--- src/rtl/m_seq_gen.sv ---
// Galois-LFSR m-sequence generator: OUT_W bits per beat, one-shot or continuous runs.
// First beat is valid 1 cycle after start; a stalled beat holds data, last flag and LFSR.
module m_seq_gen #(
    parameter int unsigned      WIDTH = 10,
    parameter logic [WIDTH-1:0] POLY  = 10'h009,
    parameter int unsigned      OUT_W = 1
) (
    input  logic             clk,
    input  logic             rst,
    input  logic             start,
    input  logic             mode,
    input  logic             stop,
    input  logic [WIDTH-1:0] seed,
    input  logic             out_ready,
    output logic             out_valid,
    output logic [OUT_W-1:0] out_data,
    output logic             out_last,
    output logic             busy,
    output logic             done,
    output logic             seed_err
);

    typedef enum logic {IDLE = 1'b0, RUN = 1'b1} state_t;

    localparam logic [WIDTH:0] LEN  = {1'b0, {WIDTH{1'b1}}};
    localparam logic [WIDTH:0] BEAT = (WIDTH+1)'(OUT_W);

    state_t           state, state_nxt;
    logic [WIDTH-1:0] lfsr, lfsr_nxt;
    logic [WIDTH:0]   cnt, cnt_nxt;
    logic             mode_q, mode_nxt;
    logic             stop_pend, pend_nxt;
    logic             vld_nxt, last_nxt, done_nxt, serr_nxt;
    logic [OUT_W-1:0] dat_nxt;

    logic [WIDTH-1:0] src_lfsr, b_lfsr;
    logic [WIDTH:0]   src_cnt, b_cnt, b_rem, b_take, b_sum;
    logic             src_mode, b_last;
    logic [OUT_W-1:0] b_dat;
    logic             xfer, seed_zero;

    function automatic logic [WIDTH-1:0] lfsr_step(input logic [WIDTH-1:0] v);
        return {v[WIDTH-2:0], 1'b0} ^ (POLY & {WIDTH{v[WIDTH-1]}});
    endfunction

    assign seed_zero = (seed == '0);
    assign xfer      = out_valid & out_ready;
    assign busy      = (state == RUN);

    // In IDLE the beat engine works from the (zero-protected) seed, in RUN from the live register.
    always_comb begin
        if (state == IDLE) begin
            src_lfsr = seed_zero ? {{(WIDTH-1){1'b0}}, 1'b1} : seed;
            src_cnt  = '0;
            src_mode = mode;
        end else begin
            src_lfsr = lfsr;
            src_cnt  = cnt;
            src_mode = mode_q;
        end
    end

    // One-shot runs emit only the bits left in the period; the rest of the beat is zero padding.
    always_comb begin
        b_rem  = LEN - src_cnt;
        b_take = (!src_mode && (b_rem < BEAT)) ? b_rem : BEAT;
        b_sum  = src_cnt + b_take;
        b_cnt  = (src_mode && (b_sum >= LEN)) ? (b_sum - LEN) : b_sum;
        b_last = !src_mode && (b_sum == LEN);
        b_lfsr = src_lfsr;
        b_dat  = '0;
        for (int i = 0; i < OUT_W; i++) begin
            if ((WIDTH+1)'(i) < b_take) begin
                b_lfsr               = lfsr_step(b_lfsr);
                b_dat[OUT_W-1-i]     = b_lfsr[WIDTH-1];
            end
        end
    end

    always_comb begin
        state_nxt = state;
        lfsr_nxt  = lfsr;
        cnt_nxt   = cnt;
        mode_nxt  = mode_q;
        pend_nxt  = stop_pend;
        vld_nxt   = out_valid;
        dat_nxt   = out_data;
        last_nxt  = out_last;
        done_nxt  = 1'b0;
        serr_nxt  = 1'b0;
        case (state)
            IDLE: begin
                if (start) begin
                    state_nxt = RUN;
                    mode_nxt  = mode;
                    pend_nxt  = 1'b0;
                    lfsr_nxt  = b_lfsr;
                    cnt_nxt   = b_cnt;
                    vld_nxt   = 1'b1;
                    dat_nxt   = b_dat;
                    last_nxt  = b_last;
                    serr_nxt  = seed_zero;
                end
            end
            RUN: begin
                if (stop) pend_nxt = 1'b1;
                if (xfer) begin
                    if (out_last || stop_pend || stop) begin
                        state_nxt = IDLE;
                        vld_nxt   = 1'b0;
                        dat_nxt   = '0;
                        last_nxt  = 1'b0;
                        pend_nxt  = 1'b0;
                        done_nxt  = 1'b1;
                    end else begin
                        lfsr_nxt  = b_lfsr;
                        cnt_nxt   = b_cnt;
                        dat_nxt   = b_dat;
                        last_nxt  = b_last;
                    end
                end
            end
            default: state_nxt = IDLE;
        endcase
    end

    always_ff @(posedge clk or negedge rst) begin
        if (!rst) begin
            state     <= IDLE;
            lfsr      <= '0;
            cnt       <= '0;
            mode_q    <= 1'b0;
            stop_pend <= 1'b0;
            out_valid <= 1'b0;
            out_data  <= '0;
            out_last  <= 1'b0;
            done      <= 1'b0;
            seed_err  <= 1'b0;
        end else begin
            state     <= state_nxt;
            lfsr      <= lfsr_nxt;
            cnt       <= cnt_nxt;
            mode_q    <= mode_nxt;
            stop_pend <= pend_nxt;
            out_valid <= vld_nxt;
            out_data  <= dat_nxt;
            out_last  <= last_nxt;
            done      <= done_nxt;
            seed_err  <= serr_nxt;
        end
    end

endmodule

--- config.mk ---
export PLATFORM = asap7
export DESIGN_NAME = m_seq_gen
export DESIGN_NICKNAME = d
export VERILOG_FILES = /design/src/rtl/m_seq_gen.sv
export SDC_FILE = /design/constraint.sdc
export NUM_CORES = 1
export LEC_CHECK = 0
export BUFFER_PORTS_ARGS = -buffer_cell BUFx2_ASAP7_75t_R
export CORE_MARGIN = 1
export CORE_UTILIZATION = 35
export CORNER = TC
export CTS_BUF_LIST = BUFx8_ASAP7_75t_R
export CTS_CLUSTER_SIZE = 10
export DETAILED_ROUTE_END_ITERATION = 6
export PLACE_DENSITY = 0.54
export SYNTH_ARGS = -nofsm -noshare
export SYNTH_HDL_FRONTEND = slang
export SYNTH_SLANG_ARGS = --single-unit
--- constraint.sdc ---
# times in ps, capacitances in fF
create_clock -name clk -period 920 [get_ports clk]
set_input_delay 276 -clock clk [delete_from_list [all_inputs] [get_ports clk]]
set_output_delay 276 -clock clk [all_outputs]
set_load 0.5 [all_outputs]
Word level (Yosys, flattened, before mapping)
Cells that the tools add are included.
{ "word_totals": {"register_bits": 29, "latchBits": 0, "mem_bits_rw": 0, "romBits": 0, "word_cells": 77, "n_memories": 0} }
{ "classes": {"addsub": 3, "n_mul": 0, "div": 0, "magnitude_cmp": 3, "eq_ne": 5, "shifts": 0, "mux": 42, "n_bitwise": 3, "n_reduce_logical": 11} }
{ "ops": {"columns": ["op", "count"], "rows": [
  ["$mux W11", 6],
  ["$mux W10", 6],
  ["$mux W1", 23],
  ["$pmux W11 S2", 1],
  ["$pmux W10 S2", 1],
  ["$add A11 B11 Y11", 1],
  ["$eq A11 B10 Y1 const B", 1],
  ["$ge A11 B10 Y1 const B", 1],
  ["$lt A1 B11 Y1 const A", 1],
  ["$lt A11 B1 Y1 const B", 1],
  ["$sub A10 B11 Y11 const A", 1],
  ["$sub A11 B10 Y11 const B", 1],
  ["$logic_not A10 Y1", 1],
  ["$pmux W1 S2", 5],
  ["$xor A10 B4 Y10", 1],
  ["$reduce_and A3 Y1", 2],
  ["$ne A2 B1 Y1 const B", 2],
  ["$ne A2 B2 Y1 const B", 2],
  ["$reduce_and A2 Y1", 2],
  ["$logic_and A1 B1 Y1", 3],
  ["$logic_or A1 B1 Y1", 2],
  ["$and A1 B1 Y1", 1],
  ["$logic_not A1 Y1", 1],
  ["$not A1 Y1", 1]
]} }

Logic depth before layout (Yosys ltp)
Gate-level depths: netlist of run 1.
{ "depth": {"word_depth": 12, "depth_mapped": 9} }

Worst setup path after synthesis of run 1
No wires, ideal clock.
{ "synth_path": {"path_kind": "input port to flip-flop", "startpoint": "in seed[5]", "endpoint": "reg lfsr[0]", "setup_ps": 26.2, "arrival_time_ps": 429.6, "required_ps": 893.8, "slack_ps": 464.2, "path_stages": 6, "cell_sequence": "OR4x1 -> OR4x1 -> AND3x1 -> AOI21x1 -> AOI211x1 -> AOI21x1"} }
{ "synth_via": {"elab_chain_cells": 8, "word_cells_on_any_way": 9, "classes_between": "mux: 7; bitwise: 1; reduce/logical: 1"} }
{ "synth_rtl": {"columns": ["element", "line_no", "rtl"], "rows": [
  ["from (decl)", "13", "input logic [WIDTH-1:0] seed,"],
  ["$logic_not A10 Y1 (*)", "46", "assign seed_zero = (seed == '0);"],
  ["$mux W10 (*)", "53", "src_lfsr = seed_zero ? {{(WIDTH-1){1'b0}}, 1'b1} : seed;"],
  ["$mux W10 (*)", "52", "if (state == IDLE) begin"],
  ["$xor A10 B4 Y10", "43", "return {v[WIDTH-2:0], 1'b0} ^ (POLY & {WIDTH{v[WIDTH-1]}});"],
  ["$mux W10 (*)", "73", "if ((WIDTH+1)'(i) < b_take) begin"],
  ["$mux W10", "108", "if (out_last || stop_pend || stop) begin"],
  ["$mux W10", "107", "if (xfer) begin"],
  ["$pmux W10 S2 (*)", "91", "case (state)"],
  ["to (signal assigned)", "141", "lfsr <= lfsr_nxt;"],
  ["to (decl)", "29", "logic [WIDTH-1:0] lfsr, lfsr_nxt;"]
]} }
Every way passes the cells marked *; elsewhere a longest branch is shown, timed or not. The select of a mux whose other input is x is not followed.
A chain may end at the register's enable or synchronous reset.

Worst setup path after layout of run 1
{ "layout_path": {"startpoint": "reg state (netlist: busy)", "endpoint": "out busy"} }
{ "layout_lines": {"columns": ["element", "line_no", "rtl"], "rows": [
  ["from (decl)", "28", "state_t state, state_nxt;"],
  ["from (signal assigned)", "140", "state <= state_nxt;"],
  ["to (decl)", "18", "output logic busy,"]
]} }
No word-level cell between the ends.

==> results.sh, run 1 <==
export IMPL_end_kind="output pin"
export IMPL_synth_warning_count=1
export IMPL_gpl_final_weighted_congestion=0.5539
export IMPL_power_share_sequential_pct=30.9
export IMPL_route_detailed_wl_per_inst_um=1.674
export IMPL_via_count=2191
export IMPL_cts_setup_buffers=0
export IMPL_ctsLongestPathBuffers=2
export IMPL_buffer_ports_inserted=21
export IMPL_ys_types=31
export IMPL_crit_path_max_fanout=17
export IMPL_required_ps=644
export IMPL_areaGrowthSynthToFinish_pct=17.79
export IMPL_synth_top_cell_by_area="DFFASRHQNx1_ASAP7_75t_R"
export IMPL_htreeDepth=2
export IMPL_cts_root_buffer_cell="BUFx8_ASAP7_75t_R"
export IMPL_logic_gate_share_of_total_power_pct=48.9
export IMPL_cts_buffers=5
export IMPL_synth_fa_ha_area_share_pct=0
export IMPL_drc=0
export IMPL_outcome="complete, no violations"
export IMPL_first_global_vias=2029
export IMPL_synth_largest_type_area_fraction_pct=36.74
export IMPL_ioPinCount=22
export IMPL_total_number_of_clock_tree_sinks=29
export IMPL_grt_remaining_overflow=0
export IMPL_synthXorXnorAreaFrac_pct=6.481
export IMPL_start_kind="flip-flop"
export IMPL_netSwitchingFraction_pct=38.74
export IMPL_min_period_over_period_pct=52.93
export IMPL_finalSetupViolCount=0
export IMPL_synthMostInstantiatedCell="AO21x1_ASAP7_75t_R"
export IMPL_clock_tree_from_tritoncts="built"
export IMPL_totalNegativeSetupSlack_ps=0
export IMPL_clockPowerShare_pct=20.2
export IMPL_p_sw_uw=77.60
export IMPL_timing_fmax_mhz=2054
export IMPL_worstHoldPathType="reg2reg"
export IMPL_routed_via_density=6.369
export IMPL_floorplan_core_area_um2=81.79
export IMPL_synth_compound_area_share_pct=23.88
export IMPL_post_synth_and_or_nand_nor_area_fraction_pct=26.51
export IMPL_seq_area_frac_synth_pct=36.74
export IMPL_die_height_um=11.25
export IMPL_cellPowerDensity_nw_per_um2=5685
export IMPL_timing_max_transition_violations_final=0
export IMPL_synth_top_cells_by_area="DFFASRHQNx1_ASAP7_75t_R 37%, AO21x1_ASAP7_75t_R 9.1%, NOR2x1_ASAP7_75t_R 6.1%"
export IMPL_drt_pre_antenna_iters=2
export IMPL_detail_route_wirelength_um=576
export IMPL_number_of_hold_slack_violations_in_the_final_timing_report=0
export IMPL_grtUsageTotal_pct=5.850
export IMPL_start_util_pct=36.58
export IMPL_clkSlewWorstSetupHoldPaths_ps=14
export IMPL_hpwl_after_detailed_placement_um=412.5
export IMPL_post_layout_utilization_of_the_core_pct=43.08
export IMPL_cts_hold_buffers=0
export IMPL_post_synthesis_sequential_element_count=29
export IMPL_ctsResizeCount=0
export IMPL_post_route_min_period_ps=486.9
export IMPL_drt_first_iter_violations=28
export IMPL_arrival_ps=211
export IMPL_post_route_ant_nets=0
export IMPL_synth_async_reset_ratio_pct=100.0
export IMPL_layout_nets=293
export IMPL_reported_max_cap_violation_count=0
export IMPL_combinational_family_with_the_most_area_after_synthesis="simple AND/OR/NAND/NOR gates"
export IMPL_worst_clock_skew_ps=2.061
export IMPL_ys_top_cells_by_count="31 x AO21x1_ASAP7_75t_R, 29 x DFFASRHQNx1_ASAP7_75t_R, 26 x INVx1_ASAP7_75t_R, 21 x NOR2x1_ASAP7_75t_R, 13 x AND3x1_ASAP7_75t_R"
export IMPL_maxSlewHeadroom_pct=48.77
export IMPL_die_width_um=11.25
export IMPL_worst_ir_drop_vdd_mv=1.076
export IMPL_row_count=33
export IMPL_dpl_cell_area_um2=33.96
export IMPL_grt_pass1_wl_um=928
export IMPL_synthesis_area_um2=29.92
export IMPL_grt_max_degree=31
export IMPL_synth_main_ff_cell="DFFASRHQNx1_ASAP7_75t_R"
export IMPL_syn_mean_instance_area_um2=0.1306
export IMPL_postLayoutCellArea_um2=35.24
export IMPL_worstSkewPairLatency_ps=47
export IMPL_antenna_diode_count=0
export IMPL_drive_gt1_share_pct=29.50
export IMPL_leakage_nw=25.32
export IMPL_synth_cells=229
export IMPL_worst_pin_slew_ps=164.0
export IMPL_critPathKind="reg2out"
export IMPL_power_internal_uw=122.7
export IMPL_grt_setup_unrepaired="false"
export IMPL_die_outline_area_um2=126.5
-- through the flow --
step / hold WS (ps) / setup WS (ps) / std cells / power [mW]
after CTS: 61.78 / 431.5 / 344 / 0.2012
final: 61.30 / 433.1 / 344 / 0.2003
after global placement: 61.84 / 386.5 / 336 / 0.1606
after detailed placement: 61.91 / 384.9 / 336 / 0.1608
after global routing: 63.33 / 422.9 / 344 / 0.2078
after floorplan: 58.28 / 464.2 / 257 / 0.1490
-- power by group through the flow --
stage                     logic (mW)  clock network [mW]  registers, mW
final                         0.0980              0.0404         0.0619
after detailed placement      0.0980                   0         0.0627
after floorplan               0.0878                   0         0.0612
after CTS                     0.0982              0.0410         0.0621
after global placement        0.0979                   0         0.0627
after global routing           0.103              0.0420         0.0630
-- state kept, by name, summed over array words and instances, names as in the netlist --
| register | cells |
|---|---|
| busy | 1 |
| cnt | 11 |
| done | 1 |
| lfsr | 10 |
| mode_q | 1 |
| out_data | 1 |
| out_last | 1 |
| out_valid | 1 |
| seed_err | 1 |
| stop_pend | 1 |
-- path summary, 6_finish.rpt --
kind | cells after the start | startpoint | endpoint | slack [ps]
worst min-delay path | 1 | out_valid$_DFFE_PN0P_ | out_valid$_DFFE_PN0P_ | 61
min in group asynchronous | 1 | rst | lfsr[8]$_DFFE_PN0P_ | 250
max in group asynchronous | 1 | rst | out_last$_DFFE_PN0P_ | 644
worst max-delay path | 2 | busy$_DFF_PN0_ | busy | 433
worst max register to register | 9 | busy$_DFF_PN0_ | cnt[2]$_DFFE_PN0P_ | 438
worst min register to register | 1 | out_valid$_DFFE_PN0P_ | out_valid$_DFFE_PN0P_ | 61
-- placed cells by master (no fill, tap or decap), drive strengths merged, types with 9 or more instances in the layout --
cell / netlist / layout
AO21: 31 / 31
DFFASRHQN: 29 / 29
TIEHI: 1 / 29
BUF: 9 / 29
INV: 26 / 27
NOR2: 21 / 21
AND3: 13 / 13
OR2: 11 / 11
NAND2: 10 / 10
AND2: 10 / 10
OA211: 10 / 10
XNOR2: 9 / 9
-- routing by layer --
layer | wire (µm) | GRT usage, % | part of all wire, %
M4 | 38 | 2.195 | 6.6
M3 | 281 | 11.99 | 49
M7 | 0 | 0 | 0
M6 | 0 | 0 | 0
M2 | 242 | 12.69 | 42
M5 | 13 | 1.609 | 2.3
-- worst max-delay path, stage by stage (launching register included) --
cell                     delay, ps
DFFASRHQNx1_ASAP7_75t_R         60
INVx1_ASAP7_75t_R               65
BUFx2_ASAP7_75t_R               39
-- cell type report --
type                       instances  area, µm²
multi-input combinational        164      17.01
sequential                        29      10.99
tie                               29      1.268
clock inverter                     1    0.05832
timing repair buffer              22      1.618
tap                               66      1.925
fill                             476      46.55
clock buffer                       7      1.225
inverter                          26      1.137
-- cell families (layout without fill, tap and decap cells) --
family	after synthesis	count (layout)
simple gates	87	87
compound gates	65	65
buf+inv	35	56
flops	29	29
xor+xnor	12	12
other cells	1	29
Note: power is estimated with default switching activity, not from simulation.
==> run 2, diff against run 1 <==
==> constraint.sdc (replaced) <==
# times in ps, capacitances in fF
create_clock -name clk -period 490 [get_ports clk]
set_input_delay 147 -clock clk [delete_from_list [all_inputs] [get_ports clk]]
set_output_delay 147 -clock clk [all_outputs]
set_load 0.5 [all_outputs]
==> run 2 against run 1 <==
Effect of this change: wire length grew 1.0%; combinational power grew 94%; sequential share of layout area shrank 0.38 points; clock skew grew 0.47 ps; die area is the same; flip-flop and latch count is the same; design area grew 1.2%; total power grew 91%; clock power grew 86%; highest routed layer unchanged.
==> results.sh, run 2 (synthesized netlist as in run 1, its figures left out) <==
export IMPL_outcome="complete, no violations"
export IMPL_cellPowerDensity_nw_per_um2=10720
export IMPL_timing_critical_path_cells="OR5x1 -> OR4x2 -> AND3x1 -> XNOR2x1 -> AO31x2 -> AO32x1 -> AO21x1 -> OA31x2"
export IMPL_worstSkewPairLatency_ps=47
export IMPL_first_global_vias=2057
export IMPL_drc=0
export IMPL_min_period_over_period_pct=88.54
export IMPL_htreeDepth=2
export IMPL_start_kind="flip-flop"
export IMPL_final_common_cell="AO21x1_ASAP7_75t_R"
export IMPL_setup_worst_path_start="busy$_DFF_PN0_"
export IMPL_cts_root_buffer_cell="BUFx8_ASAP7_75t_R"
export IMPL_route_detailed_wl_per_inst_um=1.668
export IMPL_die_height_um=11.25
export IMPL_hpwl_after_detailed_placement_um=427.7
export IMPL_required_ps=519
export IMPL_worst_slack_at_placement_ps=56.57
export IMPL_layout_nets=298
export IMPL_critical_path_slowest_cell="OR4x2_ASAP7_75t_R"
export IMPL_die_outline_area_um2=126.5
export IMPL_antenna_diode_count=0
export IMPL_post_route_ant_nets=0
export IMPL_worst_pin_slew_ps=128.7
export IMPL_drt_pre_antenna_iters=3
export IMPL_grt_remaining_overflow=0
export IMPL_logic_gate_share_of_total_power_pct=49.8
export IMPL_via_count=2198
export IMPL_grtUsageTotal_pct=5.951
export IMPL_multiInputGateArea_um2=17.01
export IMPL_cts_hold_buffers=0
export IMPL_timing_fmax_mhz=2305
export IMPL_mostFrequentLayoutCells="31 x AO21x1_ASAP7_75t_R, 29 x DFFASRHQNx1_ASAP7_75t_R, 29 x TIEHIx1_ASAP7_75t_R"
export IMPL_reg2reg_from="busy$_DFF_PN0_"
export IMPL_regToRegEndpoint="cnt[2]$_DFFE_PN0P_"
export IMPL_worst_min_delay_path_startpoint="out_valid$_DFFE_PN0P_"
export IMPL_start_util_pct=36.58
export IMPL_leakage_nw=26.02
export IMPL_post_route_worst_setup_slack_ps=56.16
export IMPL_worstHoldPathType="reg2reg"
export IMPL_critical_path_buf_inv_count=0
export IMPL_end_kind="flip-flop"
export IMPL_min_to="out_valid$_DFFE_PN0P_"
export IMPL_routed_via_density=6.298
export IMPL_areaGrowthSynthToFinish_pct=19.25
export IMPL_power_internal_uw=235.8
export IMPL_gpl_final_weighted_congestion=0.5731
export IMPL_arrival_ps=463
export IMPL_totalNegativeSetupSlack_ps=0
export IMPL_drive_gt1_share_pct=30.74
export IMPL_power_share_sequential_pct=30.6
export IMPL_p_sw_uw=146.7
export IMPL_r2r_setup_slack_ps=56
export IMPL_cts_buffers=5
export IMPL_register_with_the_most_flip_flops="cnt"
export IMPL_reg2reg_depth=8
export IMPL_largest_register_ff_count=11
export IMPL_drt_first_iter_violations=37
export IMPL_crit_path_max_fanout=16
export IMPL_number_of_hold_slack_violations_in_the_final_timing_report=0
export IMPL_post_route_min_period_ps=433.8
export IMPL_cp_delay_by_family_top="simple AND/OR/NAND/NOR gates"
export IMPL_finalSetupViolCount=0
export IMPL_clock_tree_from_tritoncts="built"
export IMPL_timing_max_transition_violations_final=0
export IMPL_clkSlewWorstSetupHoldPaths_ps=15
export IMPL_row_count=33
export IMPL_final_standard_cell_count_with_taps_included_and_fillers_excluded=349
export IMPL_critPathKind="reg2reg"
export IMPL_netSwitchingFraction_pct=38.35
export IMPL_worst_ir_drop_vdd_mv=2.325
export IMPL_holdPathStages=1
export IMPL_buffer_ports_inserted=21
export IMPL_cts_setup_buffers=0
export IMPL_maxSlewHeadroom_pct=59.78
export IMPL_clockPowerShare_pct=19.7
export IMPL_die_width_um=11.25
export IMPL_post_place_cells=341
export IMPL_reg_top3="cnt: 11 flops, lfsr: 10 flops"
export IMPL_fillerInstances=455
export IMPL_ctsResizeCount=0
export IMPL_grt_pass1_wl_um=957
export IMPL_register_area_um2=10.99
export IMPL_grt_max_degree=30
export IMPL_grt_setup_unrepaired="false"
export IMPL_ioPinCount=22
export IMPL_worst_clock_skew_ps=2.535
export IMPL_total_number_of_clock_tree_sinks=29
export IMPL_ctsLongestPathBuffers=2
export IMPL_reported_max_cap_violation_count=0
export IMPL_floorplan_core_area_um2=81.79
export IMPL_detail_route_wirelength_um=582
export IMPL_worst_path_max_stage_delay_ps=75
-- run 2: cell types whose count changed in the layout (fill, tap and decap cells not counted) --
cell               change
BUFx3_ASAP7_75t_R      +5
-- run 2: metal layers --
layer | wire length [µm] | up-vias | track usage (%)
M7 | 0 | - | 0
M2 | 234 | 1220 | 12.97
M5 | 15 | 0 | 1.475
M4 | 45 | 17 | 2.098
M3 | 285 | 95 | 12.36
M1 | - | 866 | -
M6 | 0 | 0 | 0
-- run 2: layout make-up --
type | instances | share of cell area, %
Clock buffer | 7 | 3.433
Clock inverter | 1 | 0.1635
Multi-Input combinational cell | 164 | 47.69
Inverter | 26 | 3.188
Sequential cell | 29 | 30.81
Tie cell | 29 | 3.555
Tap cell | 66 | 5.394
Timing Repair Buffer | 27 | 5.762
-- run 2: power groups by stage --
stage / Combinational, mW / Clock [mW] / Sequential [mW]
final: 0.190 / 0.0752 / 0.117
after global routing: 0.201 / 0.0786 / 0.119
after CTS: 0.192 / 0.0763 / 0.117
after detailed placement: 0.191 / 0 / 0.118
after global placement: 0.192 / 0 / 0.118
after floorplan: 0.165 / 0 / 0.115
-- run 2: worst register-to-register path: stages, from the launching register on --
cell                     delay, ps
DFFASRHQNx1_ASAP7_75t_R         74
OR5x1_ASAP7_75t_R               70
OR4x2_ASAP7_75t_R               75
AND3x1_ASAP7_75t_R              38
XNOR2x1_ASAP7_75t_R             26
AO31x2_ASAP7_75t_R              44
AO32x1_ASAP7_75t_R              41
AO21x1_ASAP7_75t_R              21
OA31x2_ASAP7_75t_R              28
-- run 2: how the worst max path moves through the flow --
| stage | end | cells after the start |
|---|---|---|
| 2_1_floorplan | cnt[8]$_DFFE_PN0P_ | 9 |
| 5_1_grt | cnt[2]$_DFFE_PN0P_ | 8 |
| 4_1_cts | cnt[2]$_DFFE_PN0P_ | 8 |
| 3_3_place_gp | cnt[8]$_DFFE_PN0P_ | 8 |
| 3_5_place_dp | cnt[8]$_DFFE_PN0P_ | 8 |
| 6_report | cnt[2]$_DFFE_PN0P_ | 8 |
-- run 2: per-stage QoR --
stage	power [mW]	utilization [%]	cell area, µm²	hold WS (ps)
after global placement	0.3098	42.05	34.39	61.22
after CTS	0.3852	43.62	35.68	61.68
after floorplan	0.2798	-	31.14	58.28
after global routing	0.3981	43.62	35.68	64.20
final	0.3825	43.62	35.68	62.11
after detailed placement	0.3094	42.05	34.39	61.81
==> run 3, diff against run 2 <==
--- a/config.mk
+++ b/config.mk
@@ -6,10 +6,9 @@
 export NUM_CORES = 1
 export LEC_CHECK = 0
 export BUFFER_PORTS_ARGS = -buffer_cell BUFx2_ASAP7_75t_R
-export CORE_MARGIN = 1
 export CORE_UTILIZATION = 35
 export CORNER = TC
-export CTS_BUF_LIST = BUFx8_ASAP7_75t_R
+export CTS_BUF_LIST = BUFx2_ASAP7_75t_R
 export CTS_CLUSTER_SIZE = 10
 export DETAILED_ROUTE_END_ITERATION = 6
 export PLACE_DENSITY = 0.54
==> run 3 against run 2 <==
Effect of this change: wire length down 0.34%; non-clock buffer count unchanged; via count down 0.23%; worst setup slack worse by 3.9 ps; worst hold slack worse by 0.97 ps; sequential power about the same; flip-flop and latch count unchanged; clock power down 50%; first-iteration DRC count down 2.7%; critical path type unchanged; critical endpoint unchanged.
==> results.sh, run 3 (synthesized netlist as in run 1, its figures left out) <==
export IMPL_timing_max_transition_violations_final=0
export IMPL_reg_top3="cnt: 11 flops, lfsr: 10 flops"
export IMPL_clkSlewWorstSetupHoldPaths_ps=31
export IMPL_areaGrowthSynthToFinish_pct=16.76
export IMPL_worst_clock_skew_ps=5.705
export IMPL_floorplan_core_area_um2=81.79
export IMPL_post_route_min_period_ps=437.8
export IMPL_arrival_ps=471
export IMPL_register_with_the_most_flip_flops="cnt"
export IMPL_required_ps=524
export IMPL_ioPinCount=22
export IMPL_global_route_usage_m4_pct=2.195
export IMPL_number_of_hold_slack_violations_in_the_final_timing_report=0
export IMPL_drt_pre_antenna_iters=4
export IMPL_finalSetupViolCount=0
export IMPL_busiest_layer="M2"
export IMPL_final_common_cell="AO21x1_ASAP7_75t_R"
export IMPL_fillerInstances=461
export IMPL_largest_register_ff_count=11
export IMPL_dpl_cell_area_um2=34.39
export IMPL_start_kind="flip-flop"
export IMPL_grt_remaining_overflow=0
export IMPL_grtUsageTotal_pct=5.928
export IMPL_gpl_final_weighted_congestion=0.5731
export IMPL_drc=0
export IMPL_cts_root_buffer_cell="BUFx2_ASAP7_75t_R"
export IMPL_reported_max_cap_violation_count=0
export IMPL_drive_gt1_share_pct=30.74
export IMPL_mostFrequentLayoutCells="31 x AO21x1_ASAP7_75t_R, 29 x DFFASRHQNx1_ASAP7_75t_R, 29 x TIEHIx1_ASAP7_75t_R"
export IMPL_globalRoutem2Util_pct=12.94
export IMPL_maxSlewHeadroom_pct=60.18
export IMPL_first_global_vias=2048
export IMPL_crit_path_max_fanout=16
export IMPL_post_layout_utilization_of_the_core_pct=42.71
export IMPL_buffer_ports_inserted=21
export IMPL_detail_route_wirelength_um=580
export IMPL_antenna_diode_count=0
export IMPL_worstHoldPathType="reg2reg"
export IMPL_routed_via_density=6.284
export IMPL_grt_pass1_wl_um=953
export IMPL_post_route_ant_nets=0
export IMPL_grt_setup_unrepaired="false"
export IMPL_postLayoutCellArea_um2=34.93
export IMPL_clock_tree_from_tritoncts="built"
export IMPL_grt_m3_usage_pct=12.29
export IMPL_worst_pin_slew_ps=127.4
export IMPL_totalNegativeSetupSlack_ps=0
export IMPL_cts_buffers=5
export IMPL_ctsResizeCount=0
export IMPL_total_number_of_clock_tree_sinks=29
export IMPL_cts_setup_buffers=0
export IMPL_row_count=33
export IMPL_worstSkewPairLatency_ps=51
export IMPL_timing_fmax_mhz=2284
export IMPL_start_util_pct=36.58
export IMPL_ctsLongestPathBuffers=2
export IMPL_min_period_over_period_pct=89.34
export IMPL_die_outline_area_um2=126.5
export IMPL_cts_hold_buffers=0
export IMPL_leakage_nw=24.79
export IMPL_via_count=2193
export IMPL_drt_first_iter_violations=36
export IMPL_cellPowerDensity_nw_per_um2=9844
export IMPL_hpwl_after_detailed_placement_um=427.7
export IMPL_die_width_um=11.25
export IMPL_worst_hold_slack_ps=61.15
export IMPL_die_height_um=11.25
export IMPL_outcome="complete, no violations"
export IMPL_layout_nets=298
export IMPL_critPathKind="reg2reg"
export IMPL_htreeDepth=2
export IMPL_route_detailed_wl_per_inst_um=1.662
export IMPL_end_kind="flip-flop"
export IMPL_grt_max_degree=30
export IMPL_worst_ir_drop_vdd_mv=1.980
run 3: cell types whose count changed in the layout (fill, tap and decap cells not counted), sizes merged:
cell,previous run,this run
INV,27,29
BUF,34,32
run 3: area by class of cell:
cell class,count,area (µm²),area share (%)
Tie cell,29,1.268,3.631
Clock inverter,3,0.1750,0.5008
Tap cell,66,1.925,5.509
Sequential cell,29,10.99,31.47
Multi-Input combinational cell,164,17.01,48.71
Inverter,26,1.137,3.255
Timing Repair Buffer,27,2.056,5.885
Clock buffer,5,0.3645,1.043
run 3: path summary, 6_finish.rpt:
check / start / endpoint / slack, ps / depth (start not counted)
min in group asynchronous: rst / seed_err$_DFF_PN0_ / 114 / 1
max in group asynchronous: rst / lfsr[8]$_DFFE_PN0P_ / 346 / 1
hold / removal: out_valid$_DFFE_PN0P_ / out_valid$_DFFE_PN0P_ / 61 / 1
setup reg to reg: busy$_DFF_PN0_ / cnt[2]$_DFFE_PN0P_ / 52 / 8
setup / recovery: busy$_DFF_PN0_ / cnt[2]$_DFFE_PN0P_ / 52 / 8
hold reg to reg: out_valid$_DFFE_PN0P_ / out_valid$_DFFE_PN0P_ / 61 / 1
run 3: stage by stage:
stage	setup WS (ps)	power, mW	cells
6_report	52.22	0.3439	349
5_1_grt	41.76	0.3594	349
4_1_cts	54.30	0.3466	349
3_5_place_dp	56.57	0.3094	341
3_3_place_gp	58.39	0.3098	341
2_1_floorplan	79.31	0.2798	257
run 3: worst max-delay path, cell delays in order, from the launching register on:
cell and delay, ps:
DFFASRHQNx1_ASAP7_75t_R 79, OR5x1_ASAP7_75t_R 69, OR4x2_ASAP7_75t_R 75, AND3x1_ASAP7_75t_R 38, XNOR2x1_ASAP7_75t_R 26, AO31x2_ASAP7_75t_R 44
AO32x1_ASAP7_75t_R 40, AO21x1_ASAP7_75t_R 21, OA31x2_ASAP7_75t_R 27
run 3: routing by layer:
layer | up-vias | wire length, µm
M7 | - | 0
M6 | 0 | 0
M5 | 0 | 15
M4 | 14 | 48
M3 | 97 | 283
M2 | 1216 | 233
M1 | 866 | -
run 3: power by group:
part           switching (mW)  internal [mW]
sequential             0.0219         0.0940
clock                  0.0254         0.0120
combinational          0.0982         0.0923
total                   0.146          0.198
